$ cat src/rtl/lfsr_pkg.sv
// -----------------------------------------------------------------------------
// lfsr_pkg
//
// Shared definitions for the Galois LFSR random-number generator family.
//
// Contents:
//   lfsr_state_e   - word-assembly FSM states (FILL: stepping and shifting bits
//                    into the word register; HOLD: a finished word is offered
//                    to the consumer and the LFSR is frozen).
//   PRIM_TAPS_*    - known-primitive Galois tap masks for common widths. With
//                    one of these masks and a nonzero seed the state walks all
//                    2^WIDTH-1 nonzero values before repeating.
//   prim_taps()    - width -> primitive mask lookup (returns 0 for widths that
//                    have no entry, so callers must supply their own mask).
// -----------------------------------------------------------------------------
package lfsr_pkg;

    typedef enum logic [0:0] {
        ST_FILL = 1'b0,
        ST_HOLD = 1'b1
    } lfsr_state_e;

    // Bit i set means the feedback bit is XORed into state bit i after the
    // left shift. Bit 0 set is what keeps these masks primitive.
    localparam logic [3:0]  PRIM_TAPS_4  = 4'h3;
    localparam logic [7:0]  PRIM_TAPS_8  = 8'h1D;
    localparam logic [15:0] PRIM_TAPS_16 = 16'h002D;
    localparam logic [31:0] PRIM_TAPS_32 = 32'h000000C5;

    function automatic logic [31:0] prim_taps(input int unsigned width);
        logic [31:0] mask;
        mask = '0;
        case (width)
            4:       mask = {28'h0, PRIM_TAPS_4};
            8:       mask = {24'h0, PRIM_TAPS_8};
            16:      mask = {16'h0, PRIM_TAPS_16};
            32:      mask = PRIM_TAPS_32;
            default: mask = '0;
        endcase
        return mask;
    endfunction

endpackage

$ cat src/rtl/lfsr_step.sv
// -----------------------------------------------------------------------------
// lfsr_step
//
// One step of a shift-left Galois LFSR, purely combinational.
//
//   feedback   = state[WIDTH-1]
//   next_state = {state[WIDTH-2:0], 1'b0} ^ (feedback ? taps : 0)
//
// The feedback bit is also the bit the generator emits for this step.
//
// Ports:
//   state_i  in  WIDTH  current LFSR state
//   taps_i   in  WIDTH  tap mask (bit i set = feedback XORed into bit i)
//   state_o  out WIDTH  state after one step
//   fb_o     out 1      feedback / emitted bit
//
// WIDTH must be at least 3; narrower registers do not make a useful LFSR.
// -----------------------------------------------------------------------------
module lfsr_step #(
    parameter int WIDTH = 16
) (
    input  logic [WIDTH-1:0] state_i,
    input  logic [WIDTH-1:0] taps_i,
    output logic [WIDTH-1:0] state_o,
    output logic             fb_o
);

    logic             fb;
    logic [WIDTH-1:0] shifted;
    logic [WIDTH-1:0] fb_mask;

    always_comb begin
        fb      = state_i[WIDTH-1];
        shifted = {state_i[WIDTH-2:0], 1'b0};
        // Replicate the feedback bit so the XOR is a plain AND-mask.
        fb_mask = {WIDTH{fb}} & taps_i;
        state_o = shifted ^ fb_mask;
        fb_o    = fb;
    end

endmodule

$ cat src/rtl/lfsr_rng_gen.sv
// -----------------------------------------------------------------------------
// lfsr_rng_gen
//
// Parametrised Galois LFSR random-number generator. Each enabled FILL cycle
// advances the LFSR by one step and shifts the emitted bit into a word
// register; after OUT_W bits the word is presented on rand_word and the
// generator waits in HOLD for the consumer. Tap mask and seed can be reloaded
// at run time. An all-zero state (which would otherwise lock the LFSR forever)
// is detected and replaced by DEFAULT_SEED, and the sticky lockup flag is set.
//
// Handshake: a word is transferred on every rising edge where rand_valid and
// rand_ready are both high. rand_valid is raised only with a complete word,
// rand_word is stable for as long as rand_valid is high, and rand_valid drops
// only after a transfer, on start, or on load (which discards the word).
// rand_ready may be high or low at any time and has no effect outside HOLD.
//
// Ports:
//   clk         in   1      clock, rising edge
//   start       in   1      synchronous active-high reset (highest priority)
//   en          in   1      step enable for FILL; low freezes state/word/count
//   load        in   1      strobe: capture seed_in and taps_in, restart word
//   seed_in     in   WIDTH  seed captured on load (zero is replaced)
//   taps_in     in   WIDTH  tap mask captured on load (not checked)
//   rand_word   out  OUT_W  assembled word; first emitted bit is the MSB
//   rand_valid  out  1      word available
//   rand_ready  in   1      consumer accepts the word
//   lockup      out  1      sticky: an all-zero state was seen and replaced
//   state       out  WIDTH  current LFSR state
//   fsm_state   out  1      FILL/HOLD, for observation
//
// Throughput with rand_ready held high and en high: one word per OUT_W+1
// cycles (OUT_W stepping cycles plus the HOLD transfer cycle).
// -----------------------------------------------------------------------------
module lfsr_rng_gen
    import lfsr_pkg::*;
#(
    parameter int               WIDTH        = 16,
    parameter int               OUT_W        = 8,
    parameter logic [WIDTH-1:0] DEFAULT_TAPS = PRIM_TAPS_16,
    parameter logic [WIDTH-1:0] DEFAULT_SEED = 16'h0001
) (
    input  logic              clk,
    input  logic              start,
    input  logic              en,
    input  logic              load,
    input  logic [WIDTH-1:0]  seed_in,
    input  logic [WIDTH-1:0]  taps_in,
    output logic [OUT_W-1:0]  rand_word,
    output logic              rand_valid,
    input  logic              rand_ready,
    output logic              lockup,
    output logic [WIDTH-1:0]  state,
    output lfsr_state_e       fsm_state
);

    // Bit counter only needs to reach OUT_W-1; keep at least one bit.
    localparam int CNT_W = (OUT_W > 1) ? $clog2(OUT_W) : 1;
    localparam logic [CNT_W-1:0] LAST_BIT = CNT_W'(OUT_W - 1);

    // -------------------------------------------------------------------------
    // Registers
    // -------------------------------------------------------------------------
    logic [WIDTH-1:0] state_q,  state_d;
    logic [WIDTH-1:0] taps_q,   taps_d;
    logic [OUT_W-1:0] shreg_q,  shreg_d;
    logic [CNT_W-1:0] bitcnt_q, bitcnt_d;
    logic [OUT_W-1:0] rand_q,   rand_d;
    logic             valid_q,  valid_d;
    logic             lockup_q, lockup_d;
    lfsr_state_e      fsm_q,    fsm_d;

    // -------------------------------------------------------------------------
    // Step function
    // -------------------------------------------------------------------------
    logic [WIDTH-1:0] step_state;
    logic             step_fb;

    lfsr_step #(
        .WIDTH (WIDTH)
    ) u_step (
        .state_i (state_q),
        .taps_i  (taps_q),
        .state_o (step_state),
        .fb_o    (step_fb)
    );

    // Shift the new bit in at the LSB; the oldest bit ends up in the MSB.
    // Building OUT_W+1 bits and dropping the top one works for OUT_W=1 too.
    logic [OUT_W:0]   shreg_wide;
    logic [OUT_W-1:0] shreg_next;

    always_comb begin
        shreg_wide = {shreg_q, step_fb};
        shreg_next = shreg_wide[OUT_W-1:0];
    end

    logic state_is_zero;
    logic seed_is_zero;

    always_comb begin
        state_is_zero = (state_q == '0);
        seed_is_zero  = (seed_in == '0);
    end

    // -------------------------------------------------------------------------
    // Next-state logic
    // -------------------------------------------------------------------------
    always_comb begin
        state_d  = state_q;
        taps_d   = taps_q;
        shreg_d  = shreg_q;
        bitcnt_d = bitcnt_q;
        rand_d   = rand_q;
        valid_d  = valid_q;
        lockup_d = lockup_q;
        fsm_d    = fsm_q;

        if (load) begin
            // Load wins over any handshake in the same cycle: a held word is
            // dropped and word assembly restarts. No step on this cycle.
            taps_d   = taps_in;
            shreg_d  = '0;
            bitcnt_d = '0;
            valid_d  = 1'b0;
            fsm_d    = ST_FILL;
            if (seed_is_zero) begin
                state_d  = DEFAULT_SEED;
                lockup_d = 1'b1;
            end else begin
                state_d  = seed_in;
            end
        end else begin
            case (fsm_q)
                ST_FILL: begin
                    if (state_is_zero) begin
                        // A runtime tap mask can drive the state to zero,
                        // where it would stick. Reseed; this cycle emits no
                        // bit and leaves the partial word untouched.
                        state_d  = DEFAULT_SEED;
                        lockup_d = 1'b1;
                    end else if (en) begin
                        state_d = step_state;
                        if (bitcnt_q == LAST_BIT) begin
                            rand_d   = shreg_next;
                            valid_d  = 1'b1;
                            shreg_d  = '0;
                            bitcnt_d = '0;
                            fsm_d    = ST_HOLD;
                        end else begin
                            shreg_d  = shreg_next;
                            bitcnt_d = bitcnt_q + 1'b1;
                        end
                    end
                end
                ST_HOLD: begin
                    // LFSR frozen; word stays put until the consumer takes it.
                    // en does not gate the transfer.
                    if (valid_q && rand_ready) begin
                        valid_d = 1'b0;
                        fsm_d   = ST_FILL;
                    end
                end
                default: begin
                    fsm_d   = ST_FILL;
                    valid_d = 1'b0;
                end
            endcase
        end
    end

    // -------------------------------------------------------------------------
    // State register
    // -------------------------------------------------------------------------
    always_ff @(posedge clk) begin
        if (start) begin
            state_q  <= DEFAULT_SEED;
            taps_q   <= DEFAULT_TAPS;
            shreg_q  <= '0;
            bitcnt_q <= '0;
            rand_q   <= '0;
            valid_q  <= 1'b0;
            lockup_q <= 1'b0;
            fsm_q    <= ST_FILL;
        end else begin
            state_q  <= state_d;
            taps_q   <= taps_d;
            shreg_q  <= shreg_d;
            bitcnt_q <= bitcnt_d;
            rand_q   <= rand_d;
            valid_q  <= valid_d;
            lockup_q <= lockup_d;
            fsm_q    <= fsm_d;
        end
    end

    // -------------------------------------------------------------------------
    // Outputs
    // -------------------------------------------------------------------------
    always_comb begin
        rand_word  = rand_q;
        rand_valid = valid_q;
        lockup     = lockup_q;
        state      = state_q;
        fsm_state  = fsm_q;
    end

endmodule

$ cat config.mk
export PLATFORM = asap7
export DESIGN_NAME = lfsr_rng_gen
export DESIGN_NICKNAME = d
export VERILOG_FILES = /design/src/rtl/lfsr_pkg.sv /design/src/rtl/lfsr_step.sv /design/src/rtl/lfsr_rng_gen.sv
export SDC_FILE = /design/constraint.sdc
export NUM_CORES = 1
export LEC_CHECK = 0
export ABC_AREA = 1
export BUFFER_PORTS_ARGS = -buffer_cell BUFx4_ASAP7_75t_R
export CORE_MARGIN = 1
export CORE_UTILIZATION = 50
export CORNER = WC
export CTS_CLUSTER_DIAMETER = 30
export DETAILED_ROUTE_END_ITERATION = 16
export PLACE_DENSITY = 0.78
export SYNTH_ARGS = -nofsm -noshare
export SYNTH_HDL_FRONTEND = slang
export SYNTH_SLANG_ARGS = --single-unit
$ cat constraint.sdc
# times in ps, capacitances in fF
create_clock -name clk -period 380 [get_ports clk]
set_input_delay 57 -clock clk [delete_from_list [all_inputs] [get_ports clk]]
set_output_delay 57 -clock clk [all_outputs]
set_load 2 [all_outputs]
After elaboration in Yosys (flattened, before gate mapping)

Index checks and enable logic that the tools add are counted.

Add/sub/neg operators: 1
Eq/ne operators: 7
Mux-type cells: 21
Bitwise logic cells: 5
Reductions and logical operators: 11

Operator list:

| cell                | count |
|---|---|
| $mux 16             | 5 |
| $logic_not 16->1    | 2 |
| $and 16x16->16      | 1 |
| $xor 16x16->16      | 1 |
| $mux 1              | 12 |
| $ne 2x2->1 const B  | 4 |
| $mux 7              | 1 |
| $reduce_and 3->1    | 2 |
| $reduce_and 5->1    | 1 |
| $ne 2x1->1 const B  | 2 |
| $pmux 1 s2          | 2 |
| $reduce_and 4->1    | 1 |
| $add 3x1->3 const B | 1 |
| $eq 3x3->1 const B  | 1 |
| $mux 3              | 1 |
| $not 1->1           | 3 |
| $reduce_bool 3->1   | 1 |
| $reduce_and 2->1    | 1 |
| $reduce_bool 2->1   | 1 |
| $reduce_or 2->1     | 1 |
| $logic_and 1x1->1   | 1 |

Flip-flop bits (word level): 53
Input bits: 37
Output and inout bits: 27
Logic and storage cells: 53

Logic depth before layout (Yosys ltp)

Gate-level depths: netlist of run 1.

Depth after elaboration: 6
Gate-level depth with buffers: 9
Mapped depth without buffers: 9

Modules after synthesis

Synthesis of run 1 repeated with hierarchy kept, for this count alone.

Cell total of the unflattened synthesis: 416
Area total of the unflattened synthesis: 49.470 µm²

Modules (own cells, without submodules):

| module       | times used | cells each | area an instance (µm²) | sequential area each (µm²) |
|---|---|---|---|---|
| lfsr_rng_gen | 1          | 367        | 43.755                 | 15.455 |
| lfsr_step    | 1          | 49         | 5.715                  | 0.000 |

Worst setup path after synthesis of run 1

No wires, ideal clock.

Path kind: register to register
Start: register state_q[14] (netlist: state[14])
End: register shreg_q[5]
Setup time: 29.3 ps
Data arrival time: 345.0 ps
Required time: 350.7 ps
Slack: 5.6 ps
Cell stages (with the launch flop): 8
Buffers on the path: 1
Period minus slack after synthesis: 374.4 ps
Cell sequence: DFFHQNx1 > NAND2x2 > NOR2x2 > NAND2x2 > OAI21x1 > BUFx6f > AO21x1 > AND3x2

Longest elaborated chain between the ends: 3

Ends and longest elaborated chain:

| item                              | line                | RTL |
|---|---|---|
| start: declaration                | lfsr_rng_gen.sv:63  | `logic [WIDTH-1:0] state_q, state_d;` |
| start signal: assignment          | lfsr_rng_gen.sv:185 | `state_q <= state_d;` |
| $logic_not 16->1                  | lfsr_rng_gen.sv:101 | `state_is_zero = (state_q == '0);` |
| $not 1->1 (no source line)        | -                   |  |
| $reduce_and 3->1 (no source line) | -                   |  |
| end signal: assignment            | lfsr_rng_gen.sv:187 | `shreg_q <= shreg_d;` |
| end: declaration                  | lfsr_rng_gen.sv:65  | `logic [OUT_W-1:0] shreg_q, shreg_d;` |

No other way between the ends.
A chain may end at the register's enable or synchronous reset.

Final worst setup path of run 1

Start: register state_q[15] (netlist: state[15])
End: register state_q[6] (netlist: state[6])

Longest elaborated chain between the ends: 6
Elaborated cells on any way between the ends: 9
Classes of those cells: 4 x mux; 2 x bitwise; 3 x reduce/logical

Ends and longest elaborated chain:

| item           | line                | RTL |
|---|---|---|
| $and 16x16->16 | lfsr_step.sv:36     | `fb_mask = {WIDTH{fb}} & taps_i;` |
| $xor 16x16->16 | lfsr_step.sv:37     | `state_o = shifted ^ fb_mask;` |
| $mux 16        | lfsr_rng_gen.sv:141 | `end else if (en) begin` |
| $mux 16        | lfsr_rng_gen.sv:135 | `if (state_is_zero) begin` |
| $mux 16        | lfsr_rng_gen.sv:133 | `case (fsm_q)` |
| $mux 16        | lfsr_rng_gen.sv:118 | `if (load) begin` |

Parallel ways exist; a longest one is shown, timed or not. The select of a mux whose other input is x is not followed.

==> results of run 1 <==
[registers in the layout, indices dropped and copies added (netlist names)]
register	count
state	16
taps_q	16
rand_word	8
shreg_q	7
bitcnt_q	3
fsm_state	1
lockup	1
rand_valid	1
[worst max-delay path: stages (launching register included)]
cell and delay (ps):
DFFHQNx1 100, BUFx3 36, NAND2x2 15, NOR2x2 25
NAND2x2 18, OAI21x1 30, OAI21x1 22, BUFx10 50
AND2x2 41, NOR2x1 17
[how the worst min path moves through the flow]
stage / endpoint / slack, ps / depth (start not counted)
finish: taps_q[5]$_SDFFE_PP1P_ / 8 / 3
global route: taps_q[5]$_SDFFE_PP1P_ / 0.8 / 3
CTS: taps_q[2]$_SDFFE_PP1P_ / 2 / 3
detailed placement: taps_q[2]$_SDFFE_PP1P_ / 75 / 1
global placement: taps_q[2]$_SDFFE_PP1P_ / 75 / 1
floorplan: taps_q[5]$_SDFFE_PP1P_ / 68 / 2
[cell usage after synthesis, drive strengths merged (3+ instances only)]
cell	n
NAND3	12
XOR2	7
OA211	4
AO21	23
INV	62
OA21	17
NOR2	51
AND3	6
DFFHQN	53
OAI22	8
AND2	27
OAI21	31
AOI21	20
NAND2	32
BUF	24
OR2	3
[layout make-up]
| class | instances | area (um2) |
|---|---|---|
| Sequential cell | 53 | 15.5 |
| Multi-Input combinational cell | 243 | 25.8 |
| Timing Repair Buffer | 99 | 9.71 |
| Tap cell | 70 | 2.04 |
| Clock buffer | 8 | 0.802 |
| Fill cell | 503 | 33.2 |
| Inverter | 62 | 2.81 |
[routing by layer]
layer / vias to the layer above / wire, um
M1: 1359 / -
M6: 0 / 0
M3: 125 / 416
M4: 39 / 58
M7: - / 0
M5: 0 / 36
M2: 1683 / 335
[repair_timing]
action / 4_1_cts / 5_1_grt
resized for setup: 9 / 6
setup buffers: 1 / 2
endpoints found under the hold margin: 1 / 10
hold buffers: 1 / 10
endpoints found under the setup margin: 4 / 33
pin swaps: 1 / 5
[cell families (layout without fill, tap and decap cells)]
logic type / Yosys count / in the layout / synth area share, %
AOI/OAI and AO/OA: 104 / 104 / 25.1
DFF: 53 / 53 / 33.7
and+or+nand+nor: 132 / 132 / 28.6
buffers and inverters: 86 / 169 / 10.1
xor gates and xnor gates: 7 / 7 / 2.45
[power groups by stage]
| stage | combinational [mW] | clock, mW | sequential [mW] |
|---|---|---|---|
| detailed placement | 0.0788 | 0 | 0.148 |
| finish | 0.0820 | 0.0675 | 0.143 |
| global placement | 0.0784 | 0 | 0.148 |
| CTS | 0.0803 | 0.0678 | 0.143 |
| global route | 0.0860 | 0.0722 | 0.143 |
| floorplan | 0.0565 | 0 | 0.149 |
[metrics by stage]
step / cell area (um2) / TNS, ps / util (%) / setup slack (ps) / power (mW)
4_1_cts: 55.6 / -1.90 / 61.9 / -1.04 / 0.291
3_5_place_dp: 54.4 / 0 / 60.6 / 6.76 / 0.227
3_3_place_gp: 54.4 / 0 / 60.6 / 7.48 / 0.226
6_report: 56.6 / -8.00 / 63.0 / -2.31 / 0.292
2_1_floorplan: 45.8 / 0 / - / 5.64 / 0.205
5_1_grt: 56.6 / -132 / 63.0 / -9.96 / 0.302
==> out/qor.yml, run 1 <==
run_status:
  run_status: "finished with violations"
  violations: "setup timing"
worst_setup_path:
  worstSetupPathType: "register to register"
  cp.required_ps: 446
  crit_path_start_kind: "register"
  critPathCapture: "state[6]$_SDFFE_PP0P_"
  r2r_cells: 9
  r2r_end: "state[6]$_SDFFE_PP0P_"
  rrSetupSlack_ps: -2
  crit_start: "state[15]$_SDFFE_PP0P_"
  cp_max_fo: 32
  r2r_start: "state[15]$_SDFFE_PP0P_"
  critPathCaptureType: "register"
  crit_arrival_ps: 449
die:
  core-area_um2: 89.8
  rows: 35
  dieArea_um2: 134
  fp.dieW_um: 11.6
  die_y_um: 11.6
  io_pins: 64
  start_util_pct: 51.0
worst_hold_path:
  hold_path_class: "input pin to register"
  min_from: "start"
power_and_ir_drop:
  p_leak_nw: 693
  sequentialPowerShare_pct: 48.8
  p_int_uw: 205
  ir_worst_vdd_mv: 2.12
  pwr-share-comb_pct: 28.1
  power_switching_uw: 86.3
  swShare_pct: 29.5
  powerDensity_mw_per_mm2: 5160
  power_frac_clock_pct: 23.1
drt:
  finalWirelength_um: 846
  vias: 3206
  drcViolationCount: 0
  drt-wirelength-per-cell_um: 1.58
  ant_nets: 0
  dr.first_iter.drc_count: 57
  drt_first_pass_iters: 4
  routed_via_density: 5.99
timing:
  worst_slack_ps: -2.31
  fin_crit_ps: 382
  worst_pin_slew_ps: 116
  setup_viol: 6
  skew_ps: 9.77
  whs_ps: 7.60
  period_share_pct: 101
  rsz0062_at_grt: "yes"
  hold_viol: 0
  slew_violations: 0
  max_freq_mhz: 2620
  slew_headroom_pct: 63.8
layout:
  drive_gt1_share_pct: 38.7
  instances_no_fill: 535
  nets: 501
  syn2layout_area_growth_pct: 23.6
  insertedDiodeCount: 0
  layout_commonest_cell: "BUFx4"
  layout_common_cells: "63 x BUFx4, 58 x INVx1, 53 x DFFHQNx1"
grt:
  track_usage_pct: 7.87
  gr-usage-m3_pct: 16.3
  grt_start_max_net_pins: 33
  grtUsagem4_pct: 2.44
  grt-ovfl-total: 0
  grt_use_m2_pct: 17.4
  grt_pass1_wl_mm: 1.42
  grt_pass1_vias: 3266
  busiest_layer: "M2"
clocking:
  clkLatencyLatePin_ps: 87
  cts_buffer_depth: 2
  cts_tree: "done"
  path_clk_slew_ps: 73
  cts_buffers: 5
  ctsHtreeMaxLevel: 2
  cts_sinks: 53
  clockRootBuffer: "BUFx2"
logic_synthesis:
  synth_largest_area_cell: "DFFHQNx1"
  yosysUniqueCellTypes: 24
  synth.avg_cell_area_um2: 0.120
  syn_nets: 419
  synth.top_cells.by_area: "DFFHQNx1 34%, NOR2x1 8.8%, OAI21x1 7.9%"
  synth_top_area_share_pct: 33.7
  ys.flop_type: "DFFHQNx1"
  synth-warning-count: 1
  ys_seq_area_share_pct: 33.7
  netlist_instances: 382
  async_reset_ff_share_pct: 0
  syn_area_um2: 45.8
  ys_ff_latch: 53
placement:
  port_buffers: 63
  routabilityCongestion: 0.516
  dp_cells: 513
  dpl.hpwl_um: 660
job:
  cap_violations: 0
Power figures use the tool's default switching activity.
==> inputs of run 2 (changes only) <==
--- a/config.mk
+++ b/config.mk
@@ -5,14 +5,13 @@
 export SDC_FILE = /design/constraint.sdc
 export NUM_CORES = 1
 export LEC_CHECK = 0
-export ABC_AREA = 1
 export BUFFER_PORTS_ARGS = -buffer_cell BUFx4_ASAP7_75t_R
 export CORE_MARGIN = 1
-export CORE_UTILIZATION = 50
+export CORE_UTILIZATION = 40
 export CORNER = WC
 export CTS_CLUSTER_DIAMETER = 30
 export DETAILED_ROUTE_END_ITERATION = 16
-export PLACE_DENSITY = 0.78
+export PLACE_DENSITY = 0.65
 export SYNTH_ARGS = -nofsm -noshare
 export SYNTH_HDL_FRONTEND = slang
 export SYNTH_SLANG_ARGS = --single-unit
==> run 2 against run 1 <==
Effect of this change:
- the flow now finishes without violations
- first-iteration DRC count increased by 8.8%
- cell area fell by 9.1%
- clock skew rose by 1.8 ps
- clock power shrank 4.4%
- sequential power hardly changed
- sequential share of layout area increased by 2.7 points
- sequential cell count stayed put
- fmax rose by 2.9%
- non-clock buffer count down 7
==> out/qor.yml, run 2 <==
worst_setup_path:
  r2r_start: "state[14]$_SDFFE_PP0P_"
  critical_path_buf_inv_count: 1  # -1
  crit_start: "state[14]$_SDFFE_PP0P_"
  crit_slowest_cell: "DFFHQNx1"
  worstSetupPathType: "register to register"
  cp.required_ps: 469  # +23 ps
  path_delay_family: "simple AND/OR/NAND/NOR gates"
  crit_arrival_ps: 460  # +12 ps
  r2r_cells: 5  # -4
  rrSetupSlack_ps: 8  # +11 ps
  cp_max_fo: 24  # -25%
  critPathCapture: "rand_word[3]$_SDFFE_PP0P_"
  crit_cells: 5  # -4
  critPathCaptureType: "register"
  crit_path_start_kind: "register"
  path_cells: "AND4x1 > AND4x2 > BUFx6f > NOR2x2 > OA211x2"
  max_stage_delay_ps: 104  # +3 ps
  r2r_end: "rand_word[3]$_SDFFE_PP0P_"
timing:
  fin_crit_ps: 372  # -10.8 ps
  worst_pin_slew_ps: 190  # +74.5 ps
  hold_viol: 0  # unchanged
  whs_ps: 15.2  # +7.59 ps
  slew_violations: 0  # unchanged
  max_freq_mhz: 2690  # +2.9%
  slew_headroom_pct: 40.5  # -23 points
  final.setup.tns_ps: 0  # +8.00 ps
  setup_viol: 0  # -6
  skew_ps: 11.6  # +1.79 ps
  period_share_pct: 97.8  # -2.8 points
  rsz0062_at_grt: "no"
layout:
  final_area_um2: 51.4  # -9.1%
  layout_commonest_cell: "BUFx4"
  insertedDiodeCount: 0  # unchanged
  layout_common_cells: "63 x BUFx4, 53 x DFFHQNx1, 37 x INVx1"
  nets: 420  # -16%
  drive_gt1_share_pct: 44.5  # +5.8 points
  instances_no_fill: 460  # -14%
  syn2layout_area_growth_pct: 17.2
die:
  rows: 38  # +8.6%
  fp.dieW_um: 12.5  # +7.8%
  io_pins: 64  # unchanged
  die_y_um: 12.5  # +7.8%
  dieArea_um2: 156  # +16%
  core-area_um2: 107  # +19%
  start_util_pct: 41.0  # -10 points
logic_synthesis:
  netlist_instances: 329  # -14%
  synth.avg_cell_area_um2: 0.133  # +11%
  synth_top_area_share_pct: 35.2  # +1.5 points
  synth-warning-count: 1  # unchanged
  syn_area_um2: 43.9  # -4.2%
  yosysUniqueCellTypes: 28  # +17%
  ys.flop_type: "DFFHQNx1"
  synth_largest_area_cell: "DFFHQNx1"
  netlist_top_cells_count: "53 x DFFHQNx1, 38 x INVx1, 35 x OA211x2"
  async_reset_ff_share_pct: 0  # unchanged
  synth_most_common_cell: "DFFHQNx1"
  ys_ff_latch: 53  # unchanged
  syn_nets: 366  # -13%
  ys_seq_area_share_pct: 35.2  # +1.5 points
  synth.top_cells.by_area: "DFFHQNx1 35%, OA211x2 9.3%, AOI221x1 7.4%"
grt:
  grt_pass1_vias: 2757  # -16%
  grt_pass1_wl_mm: 1.32  # -7.3%
  grt-ovfl-total: 0  # unchanged
  grt_start_max_net_pins: 32  # -3.0%
  track_usage_pct: 6.59  # -1.3 points
clocking:
  ctsHtreeMaxLevel: 2  # unchanged
  clockRootBuffer: "BUFx2"
  path_clk_slew_ps: 76  # +3 ps
  cts_buffers: 5  # unchanged
  clkLatencyLatePin_ps: 88  # about the same
  cts_tree: "done"
  cts_sinks: 53  # unchanged
  cts_buffer_depth: 2  # unchanged
power_and_ir_drop:
  powerDensity_mw_per_mm2: 5240  # +1.4%
  power_frac_clock_pct: 23.9  # +0.8 points
  totalPowerFinal_uw: 269  # -7.8%
  p_int_uw: 195  # -4.8%
  swShare_pct: 27.2  # -2.3 points
  power_switching_uw: 73.3  # -15%
  sequentialPowerShare_pct: 52.4  # +3.6 points
  p_leak_nw: 624  # -10%
  ir_worst_vdd_mv: 1.72  # -19%
  pwr-share-comb_pct: 23.7  # -4.4 points
placement:
  dpl.hpwl_um: 647  # -2.0%
  routabilityCongestion: 0.552  # +6.9%
  port_buffers: 63  # unchanged
  dp_cells: 446  # -13%
  placed_area_um2: 50.0  # -8.1%
job:
  cap_violations: 0  # unchanged
drt:
  routed_via_density: 6.44  # +7.5%
  drcViolationCount: 0  # unchanged
  vias: 2964  # -7.5%
  finalWirelength_um: 827  # -2.2%
  dr.first_iter.drc_count: 62  # +8.8%
  ant_nets: 0  # unchanged
  drt_first_pass_iters: 2  # -2
  drt-wirelength-per-cell_um: 1.80  # +14%
run_status:
  run_status: "finished clean"
worst_hold_path:
  hold_path_class: "input pin to register"
==> run 2: cell types whose count changed after synthesis, sizes merged, moves of 21 or more <==
cell   change
BUF       +21
AND2      -26
OA211     +31
OAI21     -22
INV       -24
NOR2      -31
==> run 2: logic make-up (layout without fill, tap and decap cells) <==
group / count (synthesis) / in the layout / share of synthesized area [%]
XOR/XNOR: 15 / 15 / 5.48
AO/OA/AOI/OAI: 82 / 82 / 25.2
buffers and inverters: 83 / 138 / 14.0
AND/OR/NAND/NOR: 96 / 96 / 20.2
flip-flops: 53 / 53 / 35.2
==> run 2: power by group through the flow <==
stage               sequential, mW  clock [mW]  combinational (mW)
floorplan                    0.147           0              0.0439
global placement             0.146           0              0.0621
detailed placement           0.146           0              0.0621
CTS                          0.141      0.0653              0.0627
global route                 0.142      0.0686              0.0667
finish                       0.141      0.0645              0.0638
==> run 2: worst min path at each step <==
stage / startpoint / endpoint / cells past startpoint / slack (ps)
finish: rand_ready / rand_valid$_SDFFE_PP0P_ / 3 / 15
global route: taps_in[14] / taps_q[14]$_SDFFE_PP0P_ / 2 / 9
CTS: rand_ready / rand_valid$_SDFFE_PP0P_ / 3 / 11
detailed placement: rand_valid$_SDFFE_PP0P_ / rand_valid$_SDFFE_PP0P_ / 1 / 85
global placement: rand_valid$_SDFFE_PP0P_ / rand_valid$_SDFFE_PP0P_ / 1 / 84
floorplan: rand_ready / rand_valid$_SDFFE_PP0P_ / 1 / 61
==> run 2: layer usage <==
layer / global-route usage [%] / wire, um
M2: 16.4 / 371
M6: 0 / 0
M7: 0 / 0
M4: 1.86 / 61
M5: 2.49 / 44
M3: 11.8 / 350
==> run 2: worst reg2reg max path: stages, from the launching register on <==
cell and delay [ps]:
DFFHQNx1 104, AND4x1 51, AND4x2 68, BUFx6f 51, NOR2x2 44, OA211x2 56
==> run 2: what timing repair did <==
action | in CTS | in global routing
hold buffers | 1 | 0
hold endpoints to repair | 1 | 0
setup endpoints to repair | 1 | 9
resized for setup | 4 | 2
setup buffers | 0 | 5
==> run 2: final cells by class <==
cell class,count,area [um2]
Clock inverter,1,0.117
Clock buffer,7,0.642
Fill cell,526,55.5
Inverter,38,1.68
Timing Repair Buffer,92,9.01
Tap cell,76,2.22
Multi-Input combinational cell,193,22.3
Sequential cell,53,15.5
==> run 2: metrics by stage <==
step                      utilization [%]  setup WS (ps)
final                                48.1           8.44
after CTS                            47.6           4.99
after detailed placement             46.8           15.6
after global routing                 48.1           2.52
after floorplan                         -           6.27
after global placement               46.8           22.9
==> inputs of run 3 (changes only) <==
--- a/config.mk
+++ b/config.mk
@@ -7,11 +7,11 @@
 export LEC_CHECK = 0
 export BUFFER_PORTS_ARGS = -buffer_cell BUFx4_ASAP7_75t_R
 export CORE_MARGIN = 1
-export CORE_UTILIZATION = 40
+export CORE_UTILIZATION = 39
 export CORNER = WC
 export CTS_CLUSTER_DIAMETER = 30
 export DETAILED_ROUTE_END_ITERATION = 16
-export PLACE_DENSITY = 0.65
+export PLACE_DENSITY = 0.64
 export SYNTH_ARGS = -nofsm -noshare
 export SYNTH_HDL_FRONTEND = slang
 export SYNTH_SLANG_ARGS = --single-unit
==> run 3 against run 2 <==
Effect of this change:
- critical endpoint is now bitcnt_q[2]$_SDFFE_PP0P_
- count of clock-buffer cells in the layout is 1 lower
- total power is 1.1% lower
- first-iteration DRC count is 48% higher
- sequential power hardly changed
- non-clock buffer count is 3 lower
- cell area is 0.82% lower
- fmax is 1.1% higher
- sequential share of layout area is 0.25 points higher
- hold slack worse by 7.5 ps
- wire length is 4.7% higher
- clock power is 3.9% lower
==> out/qor.yml, run 3 (synthesis gave the netlist of run 2 again) <==
die:
  fp.dieW_um: 12.6  # +1.1%
  start_util_pct: 40.6  # -0.42 points
  die_y_um: 12.6  # +1.1%
  io_pins: 64  # unchanged
  rows: 38  # unchanged
  dieArea_um2: 159  # +2.2%
  core-area_um2: 108  # +1.0%
worst_hold_path:
  hold_path_class: "input pin to register"
grt:
  busiest_layer: "M2"
  grt_start_max_net_pins: 33  # +3.1%
  grt_pass1_wl_mm: 1.38  # +4.6%
  gr-usage-m3_pct: 11.4  # -0.35 points
  grt_use_m2_pct: 16.4  # about the same
  grt_pass1_vias: 2829  # +2.6%
  track_usage_pct: 6.66  # +0.066 points
  grt-ovfl-total: 0  # unchanged
  grtUsagem4_pct: 2.10  # +0.24 points
timing:
  final.setup.tns_ps: 0  # unchanged
  hold_viol: 0  # unchanged
  setup_viol: 0  # unchanged
  slew_violations: 0  # unchanged
  fin_crit_ps: 368  # -3.93 ps
  rsz0062_at_grt: "no"
  period_share_pct: 96.7  # -1.0 points
  skew_ps: 11.7  # +0.104 ps
  max_freq_mhz: 2720  # +1.1%
  worst_pin_slew_ps: 199  # +8.35 ps
  slew_headroom_pct: 37.9  # -2.6 points
layout:
  layout_commonest_cell: "BUFx4"
  layout_common_cells: "63 x BUFx4, 53 x DFFHQNx1, 37 x INVx1"
  fillers: 541  # +2.9%
  instances_no_fill: 457  # -0.65%
  insertedDiodeCount: 0  # unchanged
  syn2layout_area_growth_pct: 16.3
  nets: 417  # -0.71%
  drive_gt1_share_pct: 44.1  # -0.44 points
placement:
  routabilityCongestion: 0.553  # +0.33%
  port_buffers: 63  # unchanged
  dp_cells: 444  # -0.45%
  dpl.hpwl_um: 650  # +0.49%
worst_setup_path:
  cp_max_fo: 9  # -63%
  cp.required_ps: 452  # -17 ps
  crit_arrival_ps: 439  # -21 ps
  worstSetupPathType: "register to register"
  crit_path_start_kind: "register"
  critPathCaptureType: "register"
clocking:
  ctsHtreeMaxLevel: 2  # unchanged
  path_clk_slew_ps: 82  # +6 ps
  cts_sinks: 53  # unchanged
  clockRootBuffer: "BUFx2"
  cts_tree: "done"
  clkLatencyLatePin_ps: 94  # +6 ps
  cts_buffers: 5  # unchanged
  cts_buffer_depth: 2  # unchanged
drt:
  drt-wirelength-per-cell_um: 1.89  # +5.4%
  finalWirelength_um: 866  # +4.7%
  routed_via_density: 6.59  # +2.2%
  dr.first_iter.drc_count: 92  # +48%
  vias: 3010  # +1.6%
  ant_nets: 0  # unchanged
  m3_length_um: 371  # +6.0%
  drt_first_pass_iters: 4  # +2
  dr_wl_m4_um: 64  # +4.9%
  drcViolationCount: 0  # unchanged
  wirelength_m2_um: 383  # +3.2%
power_and_ir_drop:
  ir_worst_vdd_mv: 1.64  # -4.7%
  power_switching_uw: 76.4  # +4.3%
  swShare_pct: 28.7  # +1.5 points
  powerDensity_mw_per_mm2: 5220  # -0.31%
  p_leak_nw: 616  # -1.3%
  sequentialPowerShare_pct: 53.0  # +0.6 points
  power_frac_clock_pct: 23.3  # -0.6 points
  pwr-share-comb_pct: 23.7  # about the same
  p_int_uw: 189  # -3.1%
run_status:
  run_status: "finished clean"
job:
  cap_violations: 0  # unchanged
[run 3: path summary, 6_finish.rpt]
path / from / to / slack [ps] / depth (start not counted)
max: state[12]$_SDFFE_PP0P_ / bitcnt_q[2]$_SDFFE_PP0P_ / 12 / 5
min reg2reg: rand_valid$_SDFFE_PP0P_ / rand_valid$_SDFFE_PP0P_ / 84 / 1
min: taps_in[1] / taps_q[1]$_SDFFE_PP0P_ / 8 / 2
max reg2reg: state[12]$_SDFFE_PP0P_ / bitcnt_q[2]$_SDFFE_PP0P_ / 12 / 5
[run 3: repair_timing]
action | in CTS | in global routing
hold buffers | 1 | 1
setup buffers | 3 | 0
gates resized for setup | 4 | 1
endpoints found under the hold margin | 2 | 1
endpoints found under the setup margin | 1 | 8
[run 3: area by class of cell]
class	instances	area (um2)	area share, %
clock inverter	2	0.219	0.429
sequential	53	15.5	30.3
clock buffer	6	0.481	0.943
tap	76	2.22	4.35
multi-input combinational	193	22.3	43.7
timing repair buffer	89	8.65	17.0
inverter	38	1.68	3.29
[run 3: metal layers]
layer,share of wire [%],up-vias
M1,-,1207
M2,44,1614
M3,43,140
M4,7.4,49
M5,5.4,0
M6,0,0
M7,0,-
[run 3: power groups by stage]
stage	clock network, mW	registers (mW)	logic [mW]
global route	0.0665	0.142	0.0659
global placement	0	0.146	0.0616
detailed placement	0	0.146	0.0616
finish	0.0620	0.141	0.0631
floorplan	0	0.147	0.0439
CTS	0.0630	0.141	0.0633
[run 3: metrics by stage]
step / util [%] / total power [mW] / hold slack, ps / worst slack [ps] / area (um2)
after floorplan: - / 0.190 / 61.3 / 6.27 / 43.9
after global placement: 46.1 / 0.208 / 84.3 / 26.3 / 49.8
after detailed placement: 46.1 / 0.208 / 84.7 / 20.9 / 49.8
after CTS: 47.1 / 0.268 / 1.35 / 5.12 / 50.9
after global routing: 47.2 / 0.274 / 0.712 / 1.70 / 51.0
final: 47.2 / 0.266 / 7.71 / 12.4 / 51.0
[run 3: worst max-delay path: stages (launching register included)]
cell      delay, ps
DFFHQNx1        104
AND4x1           52
AND4x2           65
BUFx3            49
OA31x2           46
OA21x2           32
